**config.mk**
```make
export PLATFORM = ihp-sg13g2
export DESIGN_NAME = ulpi_reg_read
export DESIGN_NICKNAME = d
export VERILOG_FILES = /design/src/rtl/ulpi_reg_read.sv
export SDC_FILE = /design/constraint.sdc
export NUM_CORES = 1
export LEC_CHECK = 0
export BUFFER_PORTS_ARGS = -buffer_cell sg13g2_buf_2
export CORE_AREA = 24 24 101 104
export CTS_CLUSTER_SIZE = 8
export DETAILED_ROUTE_END_ITERATION = 8
export DIE_AREA = 0 0 125 128
export PLACE_DENSITY_LB_ADDON = 0.3
export SETUP_SLACK_MARGIN = 0.5
export SYNTH_ARGS = -nofsm -noshare
export SYNTH_HDL_FRONTEND = slang
export SYNTH_SLANG_ARGS = --single-unit
```
**constraint.sdc**
```tcl
create_clock -name clk -period 1.2 [get_ports clk]
set_input_delay 0.24 -clock clk [delete_from_list [all_inputs] [get_ports clk]]
set_output_delay 0.24 -clock clk [all_outputs]
set_load 0.005 [all_outputs]
```
**src/rtl/ulpi_reg_read.sv**
```systemverilog
`default_nettype none
// ============================================================================
// Module   : ulpi_reg_read
// Purpose  : ULPI register read sequencer (TXCMD, turnaround, capture) with
//            bounded retry on PHY aborts and turnaround timeout.
// Revision : 1.0 - initial release
// ============================================================================
module ulpi_reg_read #(
   parameter logic [1:0]  REG_READ_CMD = 2'b11,
   parameter int unsigned RETRY_LIMIT  = 3,
   parameter int unsigned TA_TIMEOUT   = 4
) (
   input  logic       clk,
   input  logic       rst,
   input  logic       READ_DATA,
   input  logic [5:0] ADDR,
   output logic [7:0] DATA,
   output logic       DATA_VALID,
   output logic       ERROR,
   output logic       BUSY,
   input  logic       DIR,
   output logic       STP,
   input  logic       NXT,
   input  logic [7:0] ULPI_DATA_IN,
   output logic [7:0] ULPI_DATA_OUT
);

   typedef enum logic [2:0] {
      S_IDLE       = 3'd0,
      S_TXCMD      = 3'd1,
      S_TURNAROUND = 3'd2,
      S_READ       = 3'd3,
      S_RELEASE    = 3'd4,
      S_ABORT_WAIT = 3'd5
   } state_t;

   localparam logic [3:0] c_retry_limit = 4'(RETRY_LIMIT);
   localparam logic [3:0] c_ta_timeout  = 4'(TA_TIMEOUT);

   state_t     r_state;
   logic [5:0] r_addr;
   logic [3:0] r_retry;
   logic [3:0] r_ta;
   logic [7:0] r_data;
   logic       r_valid;
   logic       r_error;
   logic       r_stp;
   logic [7:0] r_out;
   logic [3:0] w_ta_next;

   assign w_ta_next = r_ta + 4'd1;

   always_ff @(posedge clk or posedge rst) begin
      if (rst) begin
         r_state <= S_IDLE;
         r_addr  <= '0;
         r_retry <= '0;
         r_ta    <= '0;
         r_data  <= '0;
         r_valid <= 1'b0;
         r_error <= 1'b0;
         r_stp   <= 1'b0;
         r_out   <= '0;
      end else begin
         r_valid <= 1'b0;
         r_error <= 1'b0;
         r_stp   <= 1'b0;
         case (r_state)
            S_IDLE: begin
               if (READ_DATA && !DIR) begin
                  r_addr  <= ADDR;
                  r_out   <= {REG_READ_CMD, ADDR};
                  r_retry <= '0;
                  r_state <= S_TXCMD;
               end
            end
            // DIR outranks NXT: a PHY turnaround always wins over our TXCMD
            S_TXCMD: begin
               if (DIR) begin
                  r_out   <= '0;
                  r_state <= S_ABORT_WAIT;
               end else if (NXT) begin
                  r_out   <= '0;
                  r_ta    <= '0;
                  r_state <= S_TURNAROUND;
               end
            end
            S_TURNAROUND: begin
               if (DIR) begin
                  r_state <= NXT ? S_ABORT_WAIT : S_READ;
               end else begin
                  r_ta <= w_ta_next;
                  if (w_ta_next == c_ta_timeout) begin
                     r_error <= 1'b1;
                     r_state <= S_IDLE;
                  end
               end
            end
            S_READ: begin
               if (DIR && !NXT) begin
                  r_data  <= ULPI_DATA_IN;
                  r_valid <= 1'b1;
                  r_state <= S_RELEASE;
               end else begin
                  r_state <= S_ABORT_WAIT;
               end
            end
            S_RELEASE: begin
               if (!DIR) r_state <= S_IDLE;
            end
            S_ABORT_WAIT: begin
               if (!DIR) begin
                  if (r_retry < c_retry_limit) begin
                     r_retry <= r_retry + 4'd1;
                     r_out   <= {REG_READ_CMD, r_addr};
                     r_state <= S_TXCMD;
                  end else begin
                     r_error <= 1'b1;
                     r_state <= S_IDLE;
                  end
               end
            end
            default: begin
               r_state <= S_IDLE;
               r_data  <= '0;
               r_out   <= '0;
            end
         endcase
      end
   end

   assign DATA          = r_data;
   assign DATA_VALID    = r_valid;
   assign ERROR         = r_error;
   assign STP           = r_stp;
   assign ULPI_DATA_OUT = r_out;
   assign BUSY          = (r_state != S_IDLE);

endmodule
`default_nettype wire
```
==> impl_results.md, run 1 <==
- Status: complete, no violations
- Setup crit start kind: register
- Placement Cell Area: 3470 um^2
- Seq cells post-synth: 34
- Crit path DAT: 1160 ps
- Largest delay share family, worst path: compound AO/OA/AOI/OAI gates
- Final hold vios: 0
- CTS tree: built
- Place WS: 60.7 ps
- H-tree depth: 3
- Cells on worst reg2reg path: 7
- Final setup violation count: 0
- Core ar.: 5810 um^2
- Area contributors post-synth: dfrbpq_1 (54%), o21ai_1 (5.9%), nand3_1 (4.7%), nor2b_1 (4.1%), a21oi_1 (3.5%)
- Yosys top cell area share: 54.0%
- Cell Area, Synth: 3090 um^2
- Compound-Gate Fraction of Synth Area: 16.0%
- Worst skew pair latency: 220 ps
- Post-layout util: 70.2%
- Worst-path clk slew: 40 ps
- RePlAce Congestion: 0.536
- Root buf cell: buf_4
- Fin crit share: 88.6%
- WL/cell: 24.0 um
- Hold Crit Class: input pin to register
- Vias per Instance: 5.78
- Layout cell share with drive strength beyond 1: 35.0%
- Crit-path cells: buf_8 > nand2_2 > nand3_1 > a221oi_1 > buf_2 > nor2b_1 > a21o_1
- Global route total overflow: 0
- Initial DRC Count: 85
- TNS Setup: 0 ps
- Tap Cells: 0
- Post-DP HPWL: 4770 um
- Starting Density: 53.2%
- Post-route ant nets: 0
- Mux contribution to synthesized area: 3.53%
- Vias in the first global route: 1638
- Crit end category: register
- Largest family of logic cells by synthesized area: simple AND/OR/NAND/NOR gates
- Overall routing resource usage: 5.91%
- Critical-path top delay cell: dfrbpq_2
- Vias: 1619
- Leak: 138 nW
- Antenna cells: 0
- Final hold slack: 184 ps
- Worst Hold Path Cells: 3
- Post-synth top area cell: dfrbpq_1
- Filler instances: 265
- Top Ports: 39
- Max VDD drop: 9.41 mV
- Post-Syn Instances: 180
- Fmax achieved: 0.941 GHz
- FF+latch area: 1690 um^2
- Clock skew: 6.83 ps
- Worst-Margin Slew: 250 ps
- Final Instance Area: 4070 um^2
- Multi-input logic area: 1250 um^2
- Number of CTS-inserted buffers: 9
- Max Buffers Root-to-Sink: 2
- Post-route DRC: 0
- Largest net degree at the start of global routing: 9
- CP max stage delay: 220 ps
- Die Width: 125 um
- Post-synth cell types: 29
- Global-route wire length before repair: 10300 um
- R2R Setup Slk: 140 ps
- Worst Hold Launch: ULPI_DATA_IN[2]
- Worst r2r dst: ULPI_DATA_OUT[2]
- Initial DRT Pass Iterations: 4
- CTS sink count: 34
- Area delta synth->final: 32.0%
- Initial antenna violation count: 0
- Fin nets: 294
- Power Dens Cells: 1080 nW/um^2
- Syn_nets: 199
- Seq/Total Area, Yosys: 54.0%
- Max_cap viols: 0
- Simple-Gate Fraction of Synth Area: 19.4%
- Hold path endpoint: DATA[2]
- Max-slew violations: 0
- Yosys warning total: 1
- Die height: 128 um
- XOR/XNOR Fraction of Synth Area: 0%
- Max-slew headroom: 90.0%
- Std cell rows: 20
- Worst setup path category: register to register
- Minimum clock period after layout: 1060 ps
- Max-fanout violation count: 0
- Port bufs: 37
- RSZ-0062 raised after global routing: true
- Sum of routed wire length over all layers: 6710 um
- Setup slack after layout: 137 ps
- WP buf/inv: 2
- Crit path required time: 1300 ps
- Worst r2r src: r_state[2]
- Crit Path Max Fanout: 6
- DIE AREA: 16000 um^2
- Mapped Avg Cell Area: 17.1 um^2
[per-layer routing]
metal,track usage (%),vias up,routed length [um]
Metal3,8.97,42,2900
Metal2,15.5,740,3610
Metal5,0,-,0
Metal1,-,837,-
Metal4,0,0,196
[cell usage after synthesis]
cell type and instances:
a22oi_1 8, buf_16 1, inv_1 11, nor3_1 1, a21o_1 8, nor2b_2 1
nand2_2 1, nand3_1 16, or3_1 1, or2_1 1, buf_8 1, inv_2 1
a221oi_1 1, tielo 1, nand2_1 7, nor2b_1 14, and2_1 11, buf_2 2
nor2_2 1, buf_4 1, nand3b_1 2, mux2_1 6, dfrbpq_1 34, nand4_1 1
a21oi_1 12, buf_1 6, nand2b_1 1, o21ai_1 20, nor2_1 9
[cells by family (layout without fill, tap and decap cells)]
logic type | after synthesis | in the layout
compound gates | 49 | 49
buf+inv | 23 | 123
flops | 34 | 34
mux | 6 | 6
other cells | 1 | 1
simple gates | 67 | 67
[worst max-delay path by stage]
stage                from                to  slack [ps]  cells after the start
2_1_floorplan   READ_DATA  ULPI_DATA_OUT[0]         230                      5
3_3_place_gp    READ_DATA  ULPI_DATA_OUT[2]          90                      7
3_5_place_dp          DIR  ULPI_DATA_OUT[2]          60                      7
4_1_cts        r_state[2]  ULPI_DATA_OUT[2]         170                      7
5_1_grt        r_state[2]        r_retry[1]          90                      7
6_report       r_state[2]  ULPI_DATA_OUT[2]         140                      7
[repair_timing]
| action | CTS | global route |
|---|---|---|
| cloned | 0 | 0 |
| pin swaps | 11 | 11 |
| endpoints found under the setup margin | 53 | 53 |
| gates resized for setup | 27 | 22 |
| setup buffers | 26 | 8 |
| hold buffers | 0 | 0 |
[stage by stage]
step	total power [mW]	cells
after CTS	4.24	272
after global placement	3.35	230
after global routing	4.63	280
final	4.38	280
after detailed placement	3.41	230
after floorplan	3.10	180
[final cells by class]
cell class	count	share of cell area, %
multi-input cells	122	30.7
repair buffers	95	21.6
clock buffers	10	3.39
flip-flops and latches	34	41.5
inverters	12	1.83
clock inverters	6	0.802
tie cells	1	0.178
[cell usage in the layout (no fill, tap or decap)]
| master | instances |
|---|---|
| nand2b_1 | 1 |
| dfrbpq_2 | 13 |
| or2_1 | 1 |
| nand2_2 | 2 |
| dfrbpq_1 | 21 |
| nor2b_2 | 5 |
| nor2b_1 | 10 |
| o21ai_1 | 20 |
| buf_8 | 6 |
| a21oi_2 | 1 |
| and2_1 | 7 |
| buf_1 | 41 |
| buf_2 | 48 |
| inv_4 | 1 |
| buf_4 | 10 |
| and2_2 | 4 |
| nor2_1 | 4 |
| a21o_1 | 8 |
| nor2_2 | 6 |
| a221oi_1 | 1 |
| tielo | 1 |
| nand3b_1 | 2 |
| or3_1 | 1 |
| inv_2 | 2 |
| mux2_1 | 6 |
| nand4_1 | 1 |
| nor3_1 | 1 |
| nand3_1 | 16 |
| nand2_1 | 6 |
| inv_1 | 15 |
| a22oi_1 | 8 |
| a21oi_1 | 11 |
[state kept, by name, summed over array words and instances (netlist names)]
signal	cells
r_ta	4
r_addr	6
r_state	3
ULPI_DATA_OUT	7
DATA	8
ERROR	1
DATA_VALID	1
r_retry	4
[where the power goes]
group	switching, mW	internal, mW
Clock	0.285	0.299
Sequential	0.164	2.11
Combinational	0.687	0.838
Total	1.14	3.25
[tightest hold or removal path, cell delays in order]
cell	delay, ps
buf_2	60
nand3_1	30
o21ai_1	40
Power figures use the tool's default switching activity.
==> inputs of run 2 (changes only) <==
--- a/config.mk
+++ b/config.mk
@@ -10,6 +10,7 @@
 export CTS_CLUSTER_SIZE = 8
 export DETAILED_ROUTE_END_ITERATION = 8
 export DIE_AREA = 0 0 125 128
+export MAX_ROUTING_LAYER = Metal4
 export PLACE_DENSITY_LB_ADDON = 0.3
 export SETUP_SLACK_MARGIN = 0.5
 export SYNTH_ARGS = -nofsm -noshare
==> run 2 against run 1 <==
  * Cell count stayed put
  * Clock power is 0.9% lower
  * Setup slack better by 9.6 ps
  * Non-clock buffer count stayed put
  * Critical path type unchanged
  * Power is 0.16% lower
  * Highest routed layer unchanged
  * Sequential share of layout area stayed put
  * Core utilization stayed put
==> impl_results.md, run 2 (synthesized netlist as in run 1, its figures left out) <==
- Status: complete, no violations (unchanged)
- Initial antenna violation count: 0 (unchanged)
- Crit end category: register (unchanged)
- Cells on worst reg2reg path: 7 (unchanged)
- Max-slew violations: 0 (unchanged)
- Placement Cell Area: 3470 um^2 (unchanged)
- Max_cap viols: 0 (unchanged)
- Antenna cells: 0 (unchanged)
- Final hold slack: 188 ps (was 184 ps)
- TNS Setup: 0 ps (unchanged)
- Leak: 138 nW (unchanged)
- Die height: 128 um (unchanged)
- Top Ports: 39 (unchanged)
- Max Buffers Root-to-Sink: 2 (unchanged)
- Die Width: 125 um (unchanged)
- CTS Hold Bufs: 0 (unchanged)
- Worst Hold Path Cells: 3 (unchanged)
- Largest net degree at the start of global routing: 9 (unchanged)
- H-tree depth: 3 (unchanged)
- Fin crit share: 87.8% (was 88.6%)
- Crit path required time: 1300 ps (about the same)
- Layout cell share with drive strength beyond 1: 35.0% (unchanged)
- Commonest non-fill, non-tap cells in the layout: buf_2 (48), buf_1 (41), dfrbpq_1 (21) (unchanged)
- Filler instances: 265 (unchanged)
- Root buf cell: buf_4 (unchanged)
- Port bufs: 37 (unchanged)
- Hold path endpoint: DATA[2] (unchanged)
- Total power: 4.37 mW (was 4.38 mW)
- Worst-path clk slew: 40 ps (about the same)
- Place WS: 60.7 ps (unchanged)
- Power Dens Cells: 1070 nW/um^2 (was 1080 nW/um^2)
- Post-route DRC: 0 (unchanged)
- Number of CTS-inserted buffers: 9 (unchanged)
- RSZ-0062 raised after global routing: true (unchanged)
- Vias: 1608 (was 1619)
- Core ar.: 5810 um^2 (unchanged)
- Fmax achieved: 0.949 GHz (was 0.941 GHz)
- FF+latch area: 1690 um^2 (unchanged)
- Setup slack after layout: 147 ps (was 137 ps)
- Worst r2r src: r_state[2] (unchanged)
- Most common cell after layout, fill and taps aside: buf_2 (unchanged)
- Post-route ant nets: 0 (unchanged)
- Setup crit start kind: register (unchanged)
- Initial DRC Count: 97 (was 85)
- Multi-input logic area: 1250 um^2 (unchanged)
- Post-DP HPWL: 4770 um (unchanged)
- Max VDD drop: 9.36 mV (was 9.41 mV)
- Minimum clock period after layout: 1050 ps (was 1060 ps)
- Worst r2r dst: ULPI_DATA_OUT[2] (unchanged)
- Worst setup path category: register to register (unchanged)
- RePlAce Congestion: 0.667 (was 0.536)
- DIE AREA: 16000 um^2 (unchanged)
- Final Instance Area: 4070 um^2 (unchanged)
- Area delta synth->final: 32.0% (unchanged)
- Global route total overflow: 0 (unchanged)
- Final setup violation count: 0 (unchanged)
- Sum of routed wire length over all layers: 6690 um (was 6710 um)
- Global-route wire length before repair: 10300 um (unchanged)
- CTS tree: built (unchanged)
- R2R Setup Slk: 150 ps (was 140 ps)
- Vias in the first global route: 1656 (was 1638)
- WL/cell: 23.9 um (was 24.0 um)
- Crit Path Max Fanout: 6 (unchanged)
- Worst-Margin Slew: 238 ps (was 250 ps)
- Starting Density: 53.2% (unchanged)
- Worst skew pair latency: 220 ps (about the same)
- Crit path DAT: 1150 ps (was 1160 ps)
- Vias per Instance: 5.74 (was 5.78)
- Hold Crit Class: input pin to register (unchanged)
- Final hold vios: 0 (unchanged)
- Max FFs per register: 8 (unchanged)
- CTS sink count: 34 (unchanged)
- Worst Hold Launch: ULPI_DATA_IN[2] (unchanged)
- Max-slew headroom: 90.5% (was 90.0%)
- Max-fanout violation count: 0 (unchanged)
- Overall routing resource usage: 8.21% (was 5.91%)
- Fin nets: 294 (unchanged)
- Tap Cells: 0 (unchanged)
- Std cell rows: 20 (unchanged)
- Clock skew: 6.58 ps (was 6.83 ps)
- Initial DRT Pass Iterations: 4 (unchanged)
-- run 2: cell counts in the layout (fill, tap and decap cells not counted) --
Identical to the previous run, type by type.
-- run 2: what timing repair did --
| item | in CTS | in global routing |
|---|---|---|
| hold endpoints to repair | 0 | 0 |
| pin swaps | 11 | 11 |
| gates cloned | 0 | 0 |
| setup buffers | 26 | 8 |
| endpoints found under the setup margin | 53 | 53 |
| gates resized for setup | 27 | 22 |
-- run 2: worst max-delay path by stage --
stage                          start               end
final                     r_state[2]  ULPI_DATA_OUT[2]
after global routing      r_state[2]  ULPI_DATA_OUT[2]
after CTS                 r_state[2]  ULPI_DATA_OUT[2]
after detailed placement         DIR  ULPI_DATA_OUT[2]
after global placement     READ_DATA  ULPI_DATA_OUT[2]
after floorplan            READ_DATA  ULPI_DATA_OUT[0]
-- run 2: stage by stage --
step,cells,util (%)
final,280,70.2
after global routing,280,70.2
after CTS,272,68.1
after detailed placement,230,59.8
after global placement,230,59.8
after floorplan,180,-
-- run 2: final cells by class --
type | instances | share of cell area (%)
multi-input combinational | 122 | 30.7
sequential | 34 | 41.5
clock buffer | 10 | 3.39
clock inverter | 6 | 0.802
tie | 1 | 0.178
inverter | 12 | 1.83
timing repair buffer | 95 | 21.6
-- run 2: metal layers --
metal	global-route usage [%]	up-vias	routed length (um)	part of all wire (%)
Metal1	-	838	-	-
Metal2	15.4	736	3610	54
Metal3	9.00	34	2880	43
Metal4	0	0	193	2.9
Metal5	-	-	0	0
-- run 2: where the power goes --
part	switching (mW)	internal [mW]
Combinational	0.684	0.838
Sequential	0.165	2.11
Clock	0.280	0.299
-- run 2: worst max-delay path, stage by stage, from the launching register on --
cell and delay (ps):
dfrbpq_2 220, buf_8 90, nand2_2 30, nand3_1 90
a221oi_1 170, buf_2 140, nor2b_1 110, a21o_1 80
